**src/rtl/mfp_uart_rx.sv**
```systemverilog
// mfp_uart_rx: 8N1 serial receiver with 2-flop synchroniser, FWFT byte FIFO and sticky error flags
module mfp_uart_rx #(
    parameter int CLKS_PER_BIT    = 434,
    parameter int FIFO_DEPTH_LOG2 = 4
) (
    input  logic                       HCLK,
    input  logic                       HRESETn,
    input  logic                       UART_RX,
    input  logic                       rd_en,
    input  logic                       clr_err,
    output logic [7:0]                 rd_data,
    output logic                       rx_valid,
    output logic [FIFO_DEPTH_LOG2:0]   rx_count,
    output logic                       overrun,
    output logic                       frame_err
);
    localparam int CW = $clog2(CLKS_PER_BIT);
    localparam logic [CW-1:0] LAST = CW'(CLKS_PER_BIT - 1);
    localparam logic [CW-1:0] HALF = CW'(CLKS_PER_BIT / 2 - 1);
    localparam logic [FIFO_DEPTH_LOG2:0] DEPTH = (FIFO_DEPTH_LOG2 + 1)'(1 << FIFO_DEPTH_LOG2);
    typedef enum logic [2:0] {IDLE, START, DATA, STOP, BREAK} state_t;
    state_t state, next;
    logic rx_meta, rxs;
    logic [CW-1:0] cnt;
    logic [2:0] bit_idx;
    logic [7:0] shreg;
    logic tick, shift, push, ferr_set, pop, wr, ovr_set, full;
    logic [FIFO_DEPTH_LOG2-1:0] wr_ptr, rd_ptr;
    logic [7:0] mem [2**FIFO_DEPTH_LOG2];

    always_ff @(posedge HCLK or negedge HRESETn) begin
        if (!HRESETn) state <= IDLE;
        else state <= next;
    end

    always_comb begin
        next = state;
        case (state)
            IDLE:    next = rxs ? IDLE : START;
            START:   if (cnt == HALF) next = rxs ? IDLE : DATA;
            DATA:    if (tick && bit_idx == 3'd7) next = STOP;
            STOP:    if (tick) next = rxs ? IDLE : BREAK;
            BREAK:   next = rxs ? IDLE : BREAK;
            default: next = IDLE;
        endcase
    end

    always_comb begin
        tick     = cnt == LAST;
        shift    = state == DATA && tick;
        push     = state == STOP && tick && rxs;
        ferr_set = state == STOP && tick && !rxs;
        full     = rx_count == DEPTH;
        pop      = rd_en && rx_valid;
        wr       = push && (!full || pop);
        ovr_set  = push && full && !pop;
    end

    always_ff @(posedge HCLK or negedge HRESETn) begin
        if (!HRESETn) begin
            rx_meta <= 1'b1;
            rxs     <= 1'b1;
            cnt     <= '0;
            bit_idx <= '0;
            shreg   <= '0;
        end else begin
            rx_meta <= UART_RX;
            rxs     <= rx_meta;
            cnt     <= (next != state || tick) ? '0 : cnt + 1'b1;
            bit_idx <= (state == START) ? 3'd0 : shift ? bit_idx + 3'd1 : bit_idx;
            if (shift) shreg <= {rxs, shreg[7:1]};
        end
    end

    // storage needs no reset; rd_data is masked while the FIFO is empty
    always_ff @(posedge HCLK) begin
        if (wr) mem[wr_ptr] <= shreg;
    end

    always_ff @(posedge HCLK or negedge HRESETn) begin
        if (!HRESETn) begin
            wr_ptr    <= '0;
            rd_ptr    <= '0;
            rx_count  <= '0;
            overrun   <= 1'b0;
            frame_err <= 1'b0;
        end else begin
            if (wr) wr_ptr <= wr_ptr + 1'b1;
            if (pop) rd_ptr <= rd_ptr + 1'b1;
            rx_count  <= (wr && !pop) ? rx_count + 1'b1 : (pop && !wr) ? rx_count - 1'b1 : rx_count;
            overrun   <= ovr_set | (overrun & ~clr_err);
            frame_err <= ferr_set | (frame_err & ~clr_err);
        end
    end

    assign rx_valid = |rx_count;
    assign rd_data  = rx_valid ? mem[rd_ptr] : 8'h00;
endmodule

```
**config.mk**
```make
export PLATFORM = ihp-sg13g2
export DESIGN_NAME = mfp_uart_rx
export DESIGN_NICKNAME = d
export VERILOG_FILES = /design/src/rtl/mfp_uart_rx.sv
export SDC_FILE = /design/constraint.sdc
export NUM_CORES = 1
export LEC_CHECK = 0
export BUFFER_PORTS_ARGS = -buffer_cell sg13g2_buf_2
export CORE_ASPECT_RATIO = 1.25
export CORE_MARGIN = 24
export CORE_UTILIZATION = 40
export CTS_CLUSTER_DIAMETER = 60
export DETAILED_ROUTE_END_ITERATION = 10
export GPL_TIMING_DRIVEN = 0
export PLACE_DENSITY = 0.63
export SYNTH_ARGS = -nofsm -noshare
export SYNTH_HDL_FRONTEND = slang
export SYNTH_SLANG_ARGS = --single-unit
```
**constraint.sdc**
```tcl
create_clock -name HCLK -period 2.2 [get_ports HCLK]
set_input_delay 0.22 -clock HCLK [delete_from_list [all_inputs] [get_ports HCLK]]
set_output_delay 0.22 -clock HCLK [all_outputs]
set_load 0.03 [all_outputs]
```
* Word level (Yosys, flattened, before mapping)
Memories as Yosys holds them, arrays and structs flattened.
Cells that the tools add are included.
** Storage, ports and cells
- Latch bits :: 0
- Input bits :: 5
- Memories kept :: 1
- RAM bits :: 128
- Register bits after elaboration :: 40
- Output and inout bits :: 16
- Bits in read-only memories :: 0
- Logic and storage cells :: 68
** Memory list
- mem :: depth 16, bits a word 8, rd ports 1, clocked after memory_dff 0, write ports 1, RTL line 29 : logic [7:0] mem [2**FIFO_DEPTH_LOG2];
** Cells by class
- Order comparisons :: 0
- Shift-type cells :: 0
- Divide/modulo/power cells :: 0
- $add $sub $neg :: 6
- Reduce and logical (&&, ||, !) cells :: 21
- Multipliers :: 0
- Bitwise operators :: 5
- Muxes and demuxes :: 15
- Equality and inequality tests :: 9
** Operators with widths (number)
- $mux W3 :: 6
- $pmux W3 S5 :: 1
- $logic_and A1 B1 Y1 :: 11
- $mux W5 :: 2
- $add A9 B1 Y9 const B :: 1
- $eq A9 B8 Y1 const B :: 1
- $eq A9 B9 Y1 const B :: 1
- $mux W9 :: 1
- $add A4 B1 Y4 const B :: 2
- $mux W8 :: 1
- $eq A3 B2 Y1 const B :: 2
- $eq A3 B3 Y1 const B :: 2
- $add A5 B1 Y5 const B :: 1
- $eq A5 B5 Y1 const B :: 1
- $reduce_or A5 Y1 :: 1
- $sub A5 B1 Y5 const B :: 1
- $logic_not A1 Y1 :: 4
- $reduce_bool A2 Y1 :: 2
- $add A3 B1 Y3 const B :: 1
- $eq A3 B1 Y1 const B :: 1
- $logic_not A3 Y1 :: 1
- $mux W1 :: 3
- $ne A3 B3 Y1 :: 1
- $and A1 B1 Y1 :: 2
- 4 further kinds :: 6

* Longest topological paths before layout
- Word-level depth :: 8
- Gate-level depth with buffers :: 8
- Mapped depth without buffers :: 5

* Worst setup path after synthesis
OpenSTA, ideal clock, no wires.
- Path type :: flip-flop to output port
- Start :: register rd_ptr[0]
- End :: output rd_data[4]
- Setup slack :: 0.695 ns
- Data arrival time :: 1.285 ns
- Buffers on the path :: 2
- Cell stages (with the launch flop) :: 6
- Data required time :: 1.980 ns
- Cell sequence :: dfrbpq_1 > buf_1 > buf_1 > mux4_1 > mux4_1 > and2_1
** On the way
- Cells in the longest elaborated chain, start to end :: 2
** RTL lines
- start, declared :: RTL line 28 : logic [FIFO_DEPTH_LOG2-1:0] wr_ptr, rd_ptr;
- start signal, assigned :: RTL line 89 : if (pop) rd_ptr <= rd_ptr + 1'b1;
- $mem_v2 Z16 W8
- $mux W8 :: RTL line 97 : assign rd_data = rx_valid ? mem[rd_ptr] : 8'h00;
- end, declared :: RTL line 11 : output logic [7:0] rd_data,
Every way passes these cells.

* Final worst setup path
- Start :: register rd_ptr[2]
- End :: output rd_data[1]
The elaborated chain is that of the path after synthesis.

==> out/qor.yml <==
critical_path:
  cp_slowest_cell: "mux4_1"
  critPathKind: "flip-flop to output pin"
  cp_num_buf_inv: 4
  start_kind: "flip-flop"
  crit_required_ps: 1980
  crit_chain: "buf_1 -> buf_1 -> buf_2 -> mux4_1 -> mux4_1 -> and2_1 -> buf_2"
  cp-end-kind: "output pin"
  max_stage_delay_ps: 250
  critPathArrivalTime_ps: 1870
  crit_family: "buffers and inverters"
  critPathMaxFanout: 8
clock_network:
  cts.sinks: 168
  cts_setup_buffers: 0
  cts_max_path_buffers: 3
  htreeDepth: 5
  clk_latency_ps: 370
  cts_tree: "done"
  path_clk_slew_ps: 30
  cts_buffers: 49
  root_buffer: "buf_8"
global_route:
  grt_pass1_vias: 5303
  grt_pass1_wl_mm: 39.0
  antenna_found_initial: 0
  grtUsageTotal: 0.0607
  grt_max_degree: 17
  grt-ovfl-total: 0
place:
  dpl_worst_slack_ps: -245
  dp_cells: 754
  portBuffers: 20
  gp_congestion: 0.459
  dp_hpwl_mm: 19.5
timing:
  drv_fanout: 1
  max_freq_mhz: 479
  period_share: 0.949
  slew_violations: 0
  slew_headroom: 0.846
  tightestPinTransition_ps: 387
  final.setup.tns_ps: 0
  min_period_ps: 2090
  fin_ws_ps: 112
  rsz0062_at_grt: "no"
  hold_slack_ps: 18.0
  finClkSkew_ps: 14.3
  finalHoldViolCount: 0
  setup_violations: 0
die:
  taps: 0
  core_mm2: 0.0352
  die_w_um: 218
  io_pins: 21
  die-height_um: 260
  fp.dieArea_mm2: 0.0567
  initial_core_util: 0.410
  num_rows: 55
finish:
  seqCellArea_mm2: 0.00823
  n_fill_cell: 1906
  multi_input_area_mm2: 0.00562
  drive_gt1_frac: 0.132
  area_delta_synth_final_pct: 20.7
  final_nets: 810
  antenna_cells: 0
  instances_no_fill: 811
yosys:
  synth-seq-cells: 168
  synth_top_cell_by_area: "dfrbpq_1"
  synthCells: 571
  synth_top_area_share: 0.570
  yosys_most_used_dff: "dfrbpq_1"
  avgSynthCellArea_um2: 25.3
  yosys.cell_types.count: 33
  synth.most_common_cell: "dfrbpq_1"
  syn-cell-area_mm2: 0.0144
  yosysWarnings: 1
  synth_commonest_cells: "168 x dfrbpq_1, 137 x mux2_1, 40 x mux4_1"
  yosysSeqAreaShare: 0.570
  synth_area_leaders: "dfrbpq_1 57%, mux2_1 17%, mux4_1 11%"
power_and_ir_drop:
  p_leak_nw: 1230
  powerDensity_mw_per_mm2: 526
  peakVddDrop_mv: 3.94
detailed_routing:
  first_pass_iters: 4
  wl_metal4_um: 384
  num_vias: 4936
  viasPerCell: 6.09
  wl_metal3_mm: 10.2
  drtIter0Drc: 264
  postRouteAntennaNets: 0
  routed_wl_mm: 25.3
  drt-wirelength-per-cell_um: 31.1
  routedLengthmetal2_mm: 14.7
  drc: 0
  top_layer: "Metal4"
run:
  maxCapViolations: 0
outcome:
  failed_checks: "max-fanout violations"
  outcome: "finished, violations left"
hold_path:
  min_path_type: "input pin to flip-flop"
## metrics by stage
stage	instance area (um2)	power, mW	utilization
detailed placement	15800	6.01	0.448
floorplan	15300	5.66	-
finish	17400	9.15	0.494
CTS	17400	9.20	0.494
global placement	15500	5.89	0.441
global route	17400	9.42	0.494
## cells by family after synthesis
family                 Yosys count  share of synthesized area
AND/OR/NAND/NOR                118                     0.0762
AO/OA/AOI/OAI                   18                     0.0124
flip-flops                     168                      0.570
XOR/XNOR                        23                     0.0231
other                            1                   0.000503
buffers and inverters           66                     0.0394
multiplexers                   177                      0.278
## power by group
group	total [mW]	switching (mW)	internal, mW
Clock	3.16	0.992	2.17
Sequential	4.40	0.0810	4.32
Combinational	1.60	0.617	0.979
Total	9.15	1.69	7.46
## final cells by class
type                            count  area share
Sequential cell                   168       0.473
Multi-Input combinational cell    336       0.323
Clock buffer                       49      0.0864
Tie cell                          128      0.0533
Timing Repair Buffer               57      0.0299
Buffer                             56      0.0296
Inverter                            9     0.00281
Clock inverter                      8     0.00250
## registers in the layout, summed over array words and instances (netlist names)
name / cells
mem: 128
cnt: 9
shreg: 8
rx_count: 5
rd_ptr: 4
wr_ptr: 4
bit_idx: 3
state: 3
frame_err: 1
overrun: 1
rx_meta: 1
rxs: 1
## per-layer routing
layer	up-vias	GRT usage
Metal3	73	0.0882
Metal2	2292	0.161
Metal4	0	0.00146
Metal5	-	0
Metal1	2571	-
## path summary, 6_finish.rpt
kind	start	to	slack, ps	depth (start not counted)
setup reg to reg	state[0]	mem[13][3]	340	8
hold / removal	clr_err	frame_err	20	2
min in group asynchronous	HRESETn	shreg[5]	50	1
max in group asynchronous	HRESETn	wr_ptr[0]	1270	4
setup / recovery	rd_ptr[2]	rd_data[1]	110	7
hold reg to reg	rx_meta	rxs	190	0
## cells in the final DEF, fill, tap and decap left out, drive strengths merged, types with 15 or more instances in the layout
cell / n
dfrbpq: 168
buf: 161
mux2: 137
tiehi: 128
mux4: 40
nand2: 23
inv: 17
and2: 15
nor3: 15
## timing repair
action | 4_1_cts | 5_1_grt
hold buffers | 1 | 0
hold endpoints to repair | 1 | 0
resized for setup | 14 | 2
pin swaps | 0 | 0
setup endpoints to repair | 8 | 5
Power figures use the tool's default switching activity.
